### config.mk
export PLATFORM = asap7
export DESIGN_NAME = ultrasonic_scan_scheduler
export DESIGN_NICKNAME = d
export VERILOG_FILES = /design/src/rtl/ultrasonic_pkg.sv /design/src/rtl/echo_sync.sv /design/src/rtl/ultrasonic_scan_scheduler.sv
export SDC_FILE = /design/constraint.sdc
export NUM_CORES = 1
export LEC_CHECK = 0
export BUFFER_PORTS_ARGS = -buffer_cell BUFx4_ASAP7_75t_R
export CAP_MARGIN = 20
export CORE_MARGIN = 1
export CORE_UTILIZATION = 60
export CORNER = WC
export DETAILED_ROUTE_END_ITERATION = 10
export PLACE_DENSITY_LB_ADDON = 0.08
export SLEW_MARGIN = 20
export SYNTH_ARGS = -nofsm -noshare
export SYNTH_HDL_FRONTEND = slang
export SYNTH_HIERARCHICAL = 1
export SYNTH_MINIMUM_KEEP_SIZE = 0
export SYNTH_SLANG_ARGS = --single-unit
### constraint.sdc
# times in ps, capacitances in fF
create_clock -name clk -period 730 [get_ports clk]
set_clock_uncertainty 5 [all_clocks]
set_input_delay 36.5 -clock clk [delete_from_list [all_inputs] [get_ports clk]]
set_output_delay 36.5 -clock clk [all_outputs]
set_load 2 [all_outputs]
### src/rtl/ultrasonic_pkg.sv
// Shared definitions for the ultrasonic scan scheduler: FSM encoding,
// tick width and default timing.
package ultrasonic_pkg;

  localparam int TICK_W = 24;

  localparam int DEF_NUM_SENSORS    = 4;
  localparam int DEF_TRIG_CYCLES    = 500;        // 10 us at 50 MHz
  localparam int DEF_TIMEOUT_CYCLES = 1_250_000;
  localparam int DEF_GAP_CYCLES     = 500_000;

  typedef logic [2:0] state_t;

  localparam state_t ST_IDLE      = 3'd0;
  localparam state_t ST_TRIG      = 3'd1;
  localparam state_t ST_WAIT_RISE = 3'd2;
  localparam state_t ST_MEASURE   = 3'd3;
  localparam state_t ST_GAP       = 3'd4;

  localparam logic [TICK_W-1:0] TICK_MAX = '1;

  function automatic logic [TICK_W-1:0] sat_inc(input logic [TICK_W-1:0] v);
    return (v == TICK_MAX) ? v : v + TICK_W'(1);
  endfunction

endpackage

### src/rtl/echo_sync.sv
// Two-flop synchronizer bank for the asynchronous echo lines.
module echo_sync #(
  parameter int WIDTH = 4
) (
  input  logic             clk,
  input  logic             reset_l,
  input  logic [WIDTH-1:0] async_i,
  output logic [WIDTH-1:0] sync_o
);

  logic [WIDTH-1:0] meta_q;
  logic [WIDTH-1:0] sync_q;

  // NOTE: non-blocking assignments so each stage samples its pre-edge input.
  always_ff @(posedge clk or negedge reset_l) begin
    if (!reset_l) begin
      meta_q <= '0;
      sync_q <= '0;
    end else begin
      meta_q <= async_i;
      sync_q <= meta_q;
    end
  end

  assign sync_o = sync_q;

endmodule

### src/rtl/ultrasonic_scan_scheduler.sv
// Round-robin trigger/echo scheduler for a bank of ultrasonic rangers; one
// shared timer paces trigger width, echo timeout and the inter-ping gap.
module ultrasonic_scan_scheduler
  import ultrasonic_pkg::*;
#(
  parameter int NUM_SENSORS    = DEF_NUM_SENSORS,
  parameter int TRIG_CYCLES    = DEF_TRIG_CYCLES,
  parameter int TIMEOUT_CYCLES = DEF_TIMEOUT_CYCLES,
  parameter int GAP_CYCLES     = DEF_GAP_CYCLES
) (
  input  logic                   clk,
  input  logic                   reset_l,
  input  logic                   enable,
  input  logic [NUM_SENSORS-1:0] sensor_mask,
  input  logic [NUM_SENSORS-1:0] echo,
  output logic [NUM_SENSORS-1:0] trigger,
  output logic                   result_valid,
  output logic [2:0]             result_id,
  output logic [TICK_W-1:0]      result_ticks,
  output logic                   result_timeout,
  output logic                   busy
);

  localparam int MAX_A   = (TRIG_CYCLES > GAP_CYCLES) ? TRIG_CYCLES : GAP_CYCLES;
  localparam int MAX_CYC = (MAX_A > TIMEOUT_CYCLES) ? MAX_A : TIMEOUT_CYCLES;
  localparam int TIMER_W = $clog2(MAX_CYC + 1);
  localparam int SEL_W   = $clog2(NUM_SENSORS);

  localparam logic [TIMER_W-1:0] TRIG_LAST    = TIMER_W'(TRIG_CYCLES - 1);
  localparam logic [TIMER_W-1:0] TIMEOUT_LAST = TIMER_W'(TIMEOUT_CYCLES - 1);
  localparam logic [TIMER_W-1:0] GAP_LAST     = TIMER_W'(GAP_CYCLES - 1);

  state_t               state_q, state_d;
  logic [TIMER_W-1:0]   timer_q, timer_d;
  logic [SEL_W-1:0]     sel_q, sel_d;
  logic [TICK_W-1:0]    ticks_q, ticks_d;
  logic [NUM_SENSORS-1:0] echo_s, echo_prev_q;

  logic                 res_valid_q;
  logic [SEL_W-1:0]     res_id_q;
  logic [TICK_W-1:0]    res_ticks_q;
  logic                 res_to_q;

  logic [SEL_W-1:0]     next_sel, cand;
  logic                 found;
  logic                 start, done, done_to;
  logic                 echo_sel, echo_rise;

  echo_sync #(.WIDTH(NUM_SENSORS)) u_echo_sync (
    .clk     (clk),
    .reset_l (reset_l),
    .async_i (echo),
    .sync_o  (echo_s)
  );

  // Only the selected sensor's line is ever looked at; a line already high
  // on entry to WAIT_RISE has no low-to-high edge and so is never a rise.
  assign echo_sel  = echo_s[sel_q];
  assign echo_rise = echo_s[sel_q] && !echo_prev_q[sel_q];
  assign start     = enable && (|sensor_mask);

  // First set mask bit strictly after the last served index, wrapping.
  always_comb begin
    next_sel = sel_q;
    cand     = '0;
    found    = 1'b0;
    for (int k = 1; k <= NUM_SENSORS; k++) begin
      cand = SEL_W'((int'(sel_q) + k) % NUM_SENSORS);
      if (!found && sensor_mask[cand]) begin
        next_sel = cand;
        found    = 1'b1;
      end
    end
  end

  // NOTE: every _d gets a default before the case so no path infers a latch.
  always_comb begin
    state_d = state_q;
    timer_d = timer_q + TIMER_W'(1);
    sel_d   = sel_q;
    ticks_d = ticks_q;
    done    = 1'b0;
    done_to = 1'b0;
    case (state_q)
      ST_IDLE: begin
        timer_d = '0;
        if (start) begin
          state_d = ST_TRIG;
          sel_d   = next_sel;
        end
      end
      ST_TRIG: begin
        if (timer_q == TRIG_LAST) begin
          state_d = ST_WAIT_RISE;
          timer_d = '0;
          ticks_d = '0;
        end
      end
      ST_WAIT_RISE: begin
        if (echo_rise) begin
          state_d = ST_MEASURE;
          ticks_d = TICK_W'(1);
        end
        if (timer_q == TIMEOUT_LAST) begin
          done    = 1'b1;
          done_to = 1'b1;
        end
      end
      ST_MEASURE: begin
        if (!echo_sel) begin
          done = 1'b1;
        end else begin
          ticks_d = sat_inc(ticks_q);
          if (timer_q == TIMEOUT_LAST) begin
            done    = 1'b1;
            done_to = 1'b1;
          end
        end
      end
      ST_GAP: begin
        if (timer_q == GAP_LAST) begin
          timer_d = '0;
          if (start) begin
            state_d = ST_TRIG;
            sel_d   = next_sel;
          end else begin
            state_d = ST_IDLE;
          end
        end
      end
      default: begin
        state_d = ST_IDLE;
        timer_d = '0;
      end
    endcase
    if (done) begin
      state_d = ST_GAP;
      timer_d = '0;
    end
  end

  always_ff @(posedge clk or negedge reset_l) begin
    if (!reset_l) begin
      state_q     <= ST_IDLE;
      timer_q     <= '0;
      sel_q       <= SEL_W'(NUM_SENSORS - 1);
      ticks_q     <= '0;
      echo_prev_q <= '0;
      res_valid_q <= 1'b0;
      res_id_q    <= '0;
      res_ticks_q <= '0;
      res_to_q    <= 1'b0;
    end else begin
      state_q     <= state_d;
      timer_q     <= timer_d;
      sel_q       <= sel_d;
      ticks_q     <= ticks_d;
      echo_prev_q <= echo_s;
      res_valid_q <= done;
      if (done) begin
        res_id_q    <= sel_q;
        res_ticks_q <= ticks_d;
        res_to_q    <= done_to;
      end
    end
  end

  always_comb begin
    trigger = '0;
    if (state_q == ST_TRIG) trigger[sel_q] = 1'b1;
  end

  assign busy           = (state_q != ST_IDLE);
  assign result_valid   = res_valid_q;
  assign result_id      = 3'(res_id_q);
  assign result_ticks   = res_ticks_q;
  assign result_timeout = res_to_q;

endmodule

Word level (Yosys, flattened, before mapping)
Index checks and enable logic that the tools add are counted.

Bitwise gates (word level): 0. $mul: 0. Shifts and indexed selects: 0. Equal/unequal tests: 14. $add $sub $neg: 6. Divide/modulo/power cells: 0. Order comparisons: 6. Mux-type cells: 46. Reductions and logical operators: 17.

Operator list (number): $mux 24 (4); $pmux 24 s3 (1); $mux 21 (3); $pmux 21 s3 (1); $add 24x1->24 const B (1); $eq 24x24->1 const B (1); $add 21x1->21 const B (1); $eq 21x19->1 const B (1); $eq 21x21->1 const B (1); $eq 21x9->1 const B (1); $lt 2x3->1 const B (5); $mux 3 (5); $pmux 3 s5 (1); $mux 1 (14); $bmux 1 s2 (6); $mux 2 (6); $ne 3x3->1 const B (4); $eq 3x2->1 const B (2); $logic_and 1x1->1 (6); $reduce_and 5->1 (1); $add 2x1->2 const B (2); $add 2x2->2 const B (2); $logic_not 1->1 (4); $mux 4 (1); other kinds (13) (15).

Output and inout bits: 34. Bits in writable memories: 0. Memory bits (read-only): 0. Bits in latches: 0. Input bits: 11. Bits in registers: 90. Memories kept: 0. Logic and storage cells: 100.

Logic depth before layout (Yosys ltp)
Gate-level depths: netlist of the first run.

Depth after elaboration: 16. Mapped depth: 9. Gate-level depth less buffers: 8.

Modules after synthesis
The synthesis of the first run kept the hierarchy.

Modules (own cells, without submodules): ultrasonic_scan_scheduler (sequential area each 31.085 um^2, times used 1, cells each 551, area an instance 77.566 um^2); echo_sync (sequential area each 3.033 um^2, times used 1, cells each 17, area an instance 3.660 um^2).

Least setup slack after synthesis of the first run
OpenSTA, ideal clock, no wires.

Path kind: reg-to-reg. From: register timer_q[0]. To: register timer_q[18]. Required time: 690.0 ps. Period minus slack after synthesis: 601.7 ps. Buffers on the path: 1. Slack: 128.3 ps. Library setup time: 35.0 ps. Cell stages (with the launch flop): 8. Arrival time: 561.7 ps. Cells stage by stage: DFFASRHQNx1 -> OR5x1 -> BUFx6f -> OR5x2 -> OR5x2 -> OR3x1 -> OAI21x1 -> AND3x2.

Cells in the longest elaborated chain, start to end: 5. Elaborated cells between the ends (all ways): 11. Classes of those cells: add/sub (1); eq/ne (3); mux (7).

Ends and longest elaborated chain: from (decl) (RTL line ultrasonic_scan_scheduler.sv:34) `logic [TIMER_W-1:0] timer_q, timer_d;`; from (signal assigned) (RTL line ultrasonic_scan_scheduler.sv:155) `timer_q <= timer_d;`; parallel branches: the longest is 4 deep, another holds $add 21x1->21; $mux 21 * (RTL line ultrasonic_scan_scheduler.sv:136) `if (done) begin`; net timer_d[18] (RTL line ultrasonic_scan_scheduler.sv:34).

Mark *: on every way through the listed nets, which the timed path passes. A chain may end at the register's enable or synchronous reset.

Final worst setup path of the first run
From: register timer_q[0]. To: register timer_q[7].

Cells in the longest elaborated chain, start to end: 5. Elaborated cells between the ends (all ways): 11. Classes of those cells: add/sub (1); eq/ne (3); mux (7).

Ends and longest elaborated chain (RTL line): parallel branches: the longest is 4 deep, another holds $add 21x1->21; $mux 21 * (ultrasonic_scan_scheduler.sv:136).

Mark *: on every way between the ends.

==> flow_metrics.py, run 1 <==
metrics = {
    "cts": {
        "cts_buffer_depth": 2,
        "cts.sinks": 90,
        "clk_pin_slew_worst_paths_ps": 40,
        "root_buffer": "BUFx4",
        "worstSkewPairLatency_ps": 96,
        "htreeDepth": 3,
        "cts_inserted_buffers": 9,
        "cts_setup_buffers": 0,
        "cts_tree": "done",
        "post_cts_resized": 0,
    },
    "detailed_routing": {
        "drc": 0,
        "wl_m2_um": 544,
        "drt_pass1_iterations": 4,
        "wl_per_cell_um": 2.02,
        "drtIter0Drc": 122,
        "dr_wl_m3_um": 841,
        "via_per_inst": 7.51,
        "ant_nets": 0,
        "vias": 5969,
        "routed.top_layer": "M5",
        "dr_wl_m4_um": 179,
        "totalWireLength_mm": 1.61,
    },
    "floorplanning": {
        "core_um2": 131,
        "boundaryPins": 45,
        "die_w_um": 13.6,
        "dieArea_um2": 186,
        "start_util": 0.620,
        "row_count": 42,
        "die_h_um": 13.6,
    },
    "flow_run": {
        "max_cap_viol_count": 0,
    },
    "sta": {
        "setup_tns_ps": 0,
        "slew_headroom": 0.313,
        "setup_violations": 0,
        "fin_crit_ps": 672,
        "worstMarginPinSlew_ps": 220,
        "hold_viol": 0,
        "rsz0062_at_grt": "no",
        "min_period_over_period": 0.920,
        "fmax_mhz": 1490,
        "final_max_slew_viol_count": 0,
    },
    "power": {
        "power_mw": 0.139,
        "p_leak_nw": 1100,
        "pwr_density_cell_nw_per_um2": 1500,
        "ir_drop_v": 0.000876,
    },
    "finish": {
        "num_antenna_cells": 0,
        "syn_to_final_growth_pct": 14.5,
        "final-seq-area_um2": 34.1,
        "nets": 718,
        "drive_above_1_share": 0.345,
        "finish.utilization": 0.710,
        "multiInputGateArea_um2": 41.1,
        "nFillCells": 694,
    },
    "logic_synthesis": {
        "synthCells": 568,
        "yosysUniqueCellTypes": 42,
        "synthesis.area_um2": 81.2,
        "syn_area_per_cell_um2": 0.143,
        "synth_top_area_frac": 0.420,
        "ys_ff_latch": 90,
        "yosys-top-cells-area": "DFFASRHQNx1 (42%), OA31x2 (5.4%), OA21x2 (4.5%)",
        "ys_async_sr_fraction": 1.00,
        "synth_top_flop_cell": "DFFASRHQNx1",
        "yosys.area.top_type": "DFFASRHQNx1",
        "yosysWarningCount": 33,
        "ys_seq_area_frac": 0.420,
    },
    "global_route": {
        "overflow": 0,
        "track_usage": 0.111,
        "grt_first_pass_wirelength_mm": 2.64,
        "grt_pass1_vias": 5519,
        "grt_max_degree": 57,
    },
    "worst_setup_path": {
        "critPathKind": "reg -> reg",
        "crit_fanout": 21,
        "worstPathCellList": "OR4x2 > OR4x1 > OR3x1 > AND2x2 > INVx1 > AOI21x1 > OA211x2",
        "cp_slowest_cell": "DFFASRHQNx1",
        "cpLargestDelayFamily": "simple AND/OR/NAND/NOR gates",
        "worstPathArrival_ps": 761,
        "start_kind": "flop",
        "cp.required_ps": 819,
        "slowest_delay_ps": 130,
        "critPathBufInv": 1,
        "endpoint_kind": "flop",
    },
    "place": {
        "gp_congestion": 0.555,
        "io_buffers": 43,
        "dp_hpwl_mm": 1.17,
    },
    "outcome": {
        "status": "complete, no violations",
    },
    "min_path": {
        "hold_path.class": "in -> async",
    },
}
-- synthesized netlist by cell type, drive strengths merged (2+ instances only) --
cell and n:
OR5 15, AO211 4, NOR2 12, AOI21 5
OA31 20, OAI22 6, AOI211 4, NAND2 27
OR2 22, OA211 7, AOI22 4, BUF 33
XOR2 5, AO32 4, AND3 29, OR4 23
AO221 2, AO22 4, INV 73, OA22 10
DFFASRHQN 90, AND4 6, AO21 25, OA21 36
OAI21 18, XNOR2 4, NOR3 3, OR3 36
TIEHI 2, AND2 33
-- what timing repair did --
action / in CTS / in global routing
hold endpoints to repair: 62 / 0
endpoints found under the setup margin: 0 / 0
hold buffers: 15 / 0
-- layout by cell type, fill, tap and decap left out, types with 6 or more instances in the layout --
cell,netlist,layout
NAND2x1,27,27
OR4x1,22,22
DFFASRHQNx1,90,90
AO21x1,25,25
NOR2x1,12,12
OA31x2,20,20
BUFx4,0,52
AND2x2,33,33
AND4x1,6,6
OR3x1,36,36
BUFx2,32,30
OA21x2,36,36
OR5x1,11,11
INVx1,65,65
OAI22x1,6,6
TIEHIx1,2,90
AND3x1,27,27
OAI21x1,18,18
OA211x2,7,7
OA22x2,10,10
INVx3,8,12
OR2x2,22,22
-- worst reg2reg max path, delay by kind of cell (launching register included) --
kind,cells,stage delay [ps]
DFF,1,130
AOI/OAI and AO/OA,2,215
buffers and inverters,1,75
and+or+nand+nor,4,244
-- kinds of logic (layout without fill, tap and decap cells) --
group,count (synthesis),after routing,share of synthesized area
simple gates,208,208,0.240
compound gates,152,152,0.248
buf+inv,106,161,0.0727
flops,90,90,0.420
xor+xnor,9,9,0.0181
other cells,3,91,0.00162
-- registers in the layout, summed over array words and instances (netlist names) --
register,count
timer_q,21
u_echo_sync/meta_q,4
result_ticks,24
echo_prev_q,4
ticks_q,24
sel_q,2
res_id_q,2
result_timeout,1
state_q,3
result_valid,1
u_echo_sync/sync_o,4
-- area by class of cell --
type                       instances  share of cell area
clock buffer                      10              0.0107
inverter                          73              0.0368
tie                               91              0.0428
sequential                        90               0.367
clock inverter                     5             0.00408
multi-input combinational        369               0.442
timing repair buffer              73              0.0709
tap                               84              0.0263
-- stage by stage --
stage | hold WS (ps) | instance area [um^2] | setup slack [ps] | cells
after floorplan | -11.3 | 85.1 | 128 | 656
after global placement | 50.0 | 90.5 | 66.1 | 765
after detailed placement | 50.1 | 90.5 | 62.1 | 765
after CTS | 12.9 | 93.0 | 61.2 | 795
after global routing | 13.5 | 93.0 | 26.8 | 795
final | 13.5 | 93.0 | 58.1 | 795
-- power by group --
| group | internal (mW) | switching [mW] | leakage, nW |
|---|---|---|---|
| sequential | 0.0677 | 0.000470 | 176 |
| combinational | 0.00351 | 0.00761 | 900 |
| clock | 0.0208 | 0.0383 | 21.5 |
| total | 0.0920 | 0.0464 | 1100 |
-- final timing paths --
kind | depth (start not counted) | slack, ps | startpoint | end
worst max-delay path | 7 | 58 | timer_q[0] | timer_q[7]
worst min-delay path | 3 | 14 | reset_l | echo_prev_q[1]
worst max register to register | 7 | 58 | timer_q[0] | timer_q[7]
worst min register to register | 1 | 66 | u_echo_sync/meta_q[3] | u_echo_sync/sync_o[3]
max in group asynchronous | 4 | 510 | reset_l | ticks_q[21]
min in group clk | 4 | 15 | enable | state_q[0]
-- layer usage --
layer / up-vias / GRT usage
M1: 2185 / -
M2: 3294 / 0.243
M3: 442 / 0.235
M4: 48 / 0.0326
M5: 0 / 0.0290
M6: 0 / 0
M7: - / 0
Power figures use the tool's default switching activity.
==> inputs of run 2 (changes only) <==
--- a/config.mk
+++ b/config.mk
@@ -10,6 +10,7 @@
 export CORE_MARGIN = 1
 export CORE_UTILIZATION = 60
 export CORNER = WC
+export CTS_BUF_LIST = BUFx16f_ASAP7_75t_R
 export DETAILED_ROUTE_END_ITERATION = 10
 export PLACE_DENSITY_LB_ADDON = 0.08
 export SLEW_MARGIN = 20
==> flow_metrics.py, run 2 (same netlist as run 1, synthesis figures left out) <==
metrics = {
    "global_route": {
        "grt_first_pass_wirelength_mm": 2.64,
        "grt_max_degree": 62,
        "overflow": 0,
        "track_usage": 0.111,
        "grt_pass1_vias": 5453,
    },
    "finish": {
        "nFillCells": 679,
        "drive_above_1_share": 0.333,
        "final-seq-area_um2": 34.1,
        "final_cell_mix": "DFFASRHQNx1 (90), TIEHIx1 (90), INVx1 (66)",
        "multiInputGateArea_um2": 41.1,
        "syn_to_final_growth_pct": 15.9,
        "num_antenna_cells": 0,
        "nets": 707,
        "stdcell_count": 784,
        "fin_area_um2": 94.1,
    },
    "worst_setup_path": {
        "cp.depth": 7,
        "critPathKind": "reg -> reg",
        "slowest_delay_ps": 123,
        "critPathBufInv": 1,
        "r2r_cells": 7,
        "worstPathArrival_ps": 728,
        "start_kind": "flop",
        "crit_fanout": 21,
        "cp_slowest_cell": "DFFASRHQNx1",
        "endpoint_kind": "flop",
        "worstPathCellList": "OR4x2 > OR4x1 > OR3x1 > AND2x2 > INVx1 > AOI21x1 > OA211x2",
        "cpLargestDelayFamily": "simple AND/OR/NAND/NOR gates",
        "cp.required_ps": 785,
    },
    "power": {
        "pwr_density_cell_nw_per_um2": 2070,
        "p_leak_nw": 1140,
        "ir_drop_v": 0.00148,
    },
    "detailed_routing": {
        "ant_nets": 0,
        "drtIter0Drc": 146,
        "drc": 0,
        "totalWireLength_mm": 1.61,
        "vias": 5963,
        "drt_pass1_iterations": 4,
        "wl_per_cell_um": 2.05,
        "via_per_inst": 7.61,
    },
    "place": {
        "gp_congestion": 0.555,
        "place_area_um2": 90.5,
        "dpl.cell_count": 765,
        "dp_hpwl_mm": 1.17,
        "io_buffers": 43,
    },
    "sta": {
        "setup_tns_ps": 0,
        "fmax_mhz": 1490,
        "hold_viol": 0,
        "worstMarginPinSlew_ps": 237,
        "whs_ps": 3.81,
        "rsz0062_at_grt": "no",
        "setup_violations": 0,
        "final_max_slew_viol_count": 0,
        "min_period_over_period": 0.921,
        "slew_headroom": 0.261,
        "fin_crit_ps": 672,
    },
    "floorplanning": {
        "start_util": 0.620,
        "boundaryPins": 45,
        "core_um2": 131,
        "row_count": 42,
        "die_w_um": 13.6,
        "dieArea_um2": 186,
        "die_h_um": 13.6,
    },
    "cts": {
        "root_buffer": "BUFx16f",
        "worstSkewPairLatency_ps": 69,
        "cts_setup_buffers": 0,
        "cts_tree": "done",
        "cts.sinks": 90,
        "cts_buffer_depth": 2,
        "clk_pin_slew_worst_paths_ps": 17,
        "postCtsHoldBufs": 4,
        "cts_inserted_buffers": 9,
        "htreeDepth": 3,
        "post_cts_resized": 0,
    },
    "min_path": {
        "holdPathStages": 2,
        "hold_path.class": "in -> reg",
    },
    "outcome": {
        "status": "complete, no violations",
    },
    "flow_run": {
        "max_cap_viol_count": 0,
    },
}
run 2: area by class of cell:
| class | instances | share of cell area |
|---|---|---|
| clock buffer | 9 | 0.0307 |
| inverter | 73 | 0.0364 |
| clock inverter | 6 | 0.00449 |
| sequential | 90 | 0.362 |
| timing repair buffer | 62 | 0.0615 |
| multi-input combinational | 369 | 0.436 |
| tie | 91 | 0.0423 |
| tap | 84 | 0.0260 |
run 2: metrics by stage:
| step | power, mW | setup WS, ps | util |
|---|---|---|---|
| after global placement | 0.0812 | 66.1 | 0.691 |
| final | 0.195 | 57.6 | 0.718 |
| after CTS | 0.195 | 61.9 | 0.718 |
| after global routing | 0.200 | 27.2 | 0.718 |
| after floorplan | 0.0774 | 128 | - |
| after detailed placement | 0.0813 | 62.1 | 0.691 |
run 2: metal layers:
layer,up-vias,routed length [um],global-route usage
M7,-,0,0
M6,0,0,0
M5,0,39,0.0318
M4,48,182,0.0332
M3,428,845,0.235
M2,3324,542,0.243
M1,2163,-,-
run 2: final timing paths:
kind	slack, ps	startpoint	to
hold / removal	4	echo[3]	u_echo_sync/meta_q[3]
max in group asynchronous	509	reset_l	result_ticks[16]
setup reg to reg	58	timer_q[0]	timer_q[7]
min in group asynchronous	4	reset_l	u_echo_sync/meta_q[1]
hold reg to reg	68	u_echo_sync/meta_q[3]	u_echo_sync/sync_o[3]
setup / recovery	58	timer_q[0]	timer_q[7]
run 2: where the power goes:
| part | switching (mW) | internal [mW] | total (mW) |
|---|---|---|---|
| Combinational | 0.00744 | 0.00293 | 0.0113 |
| Clock | 0.0455 | 0.0685 | 0.114 |
| Sequential | 0.000466 | 0.0686 | 0.0693 |
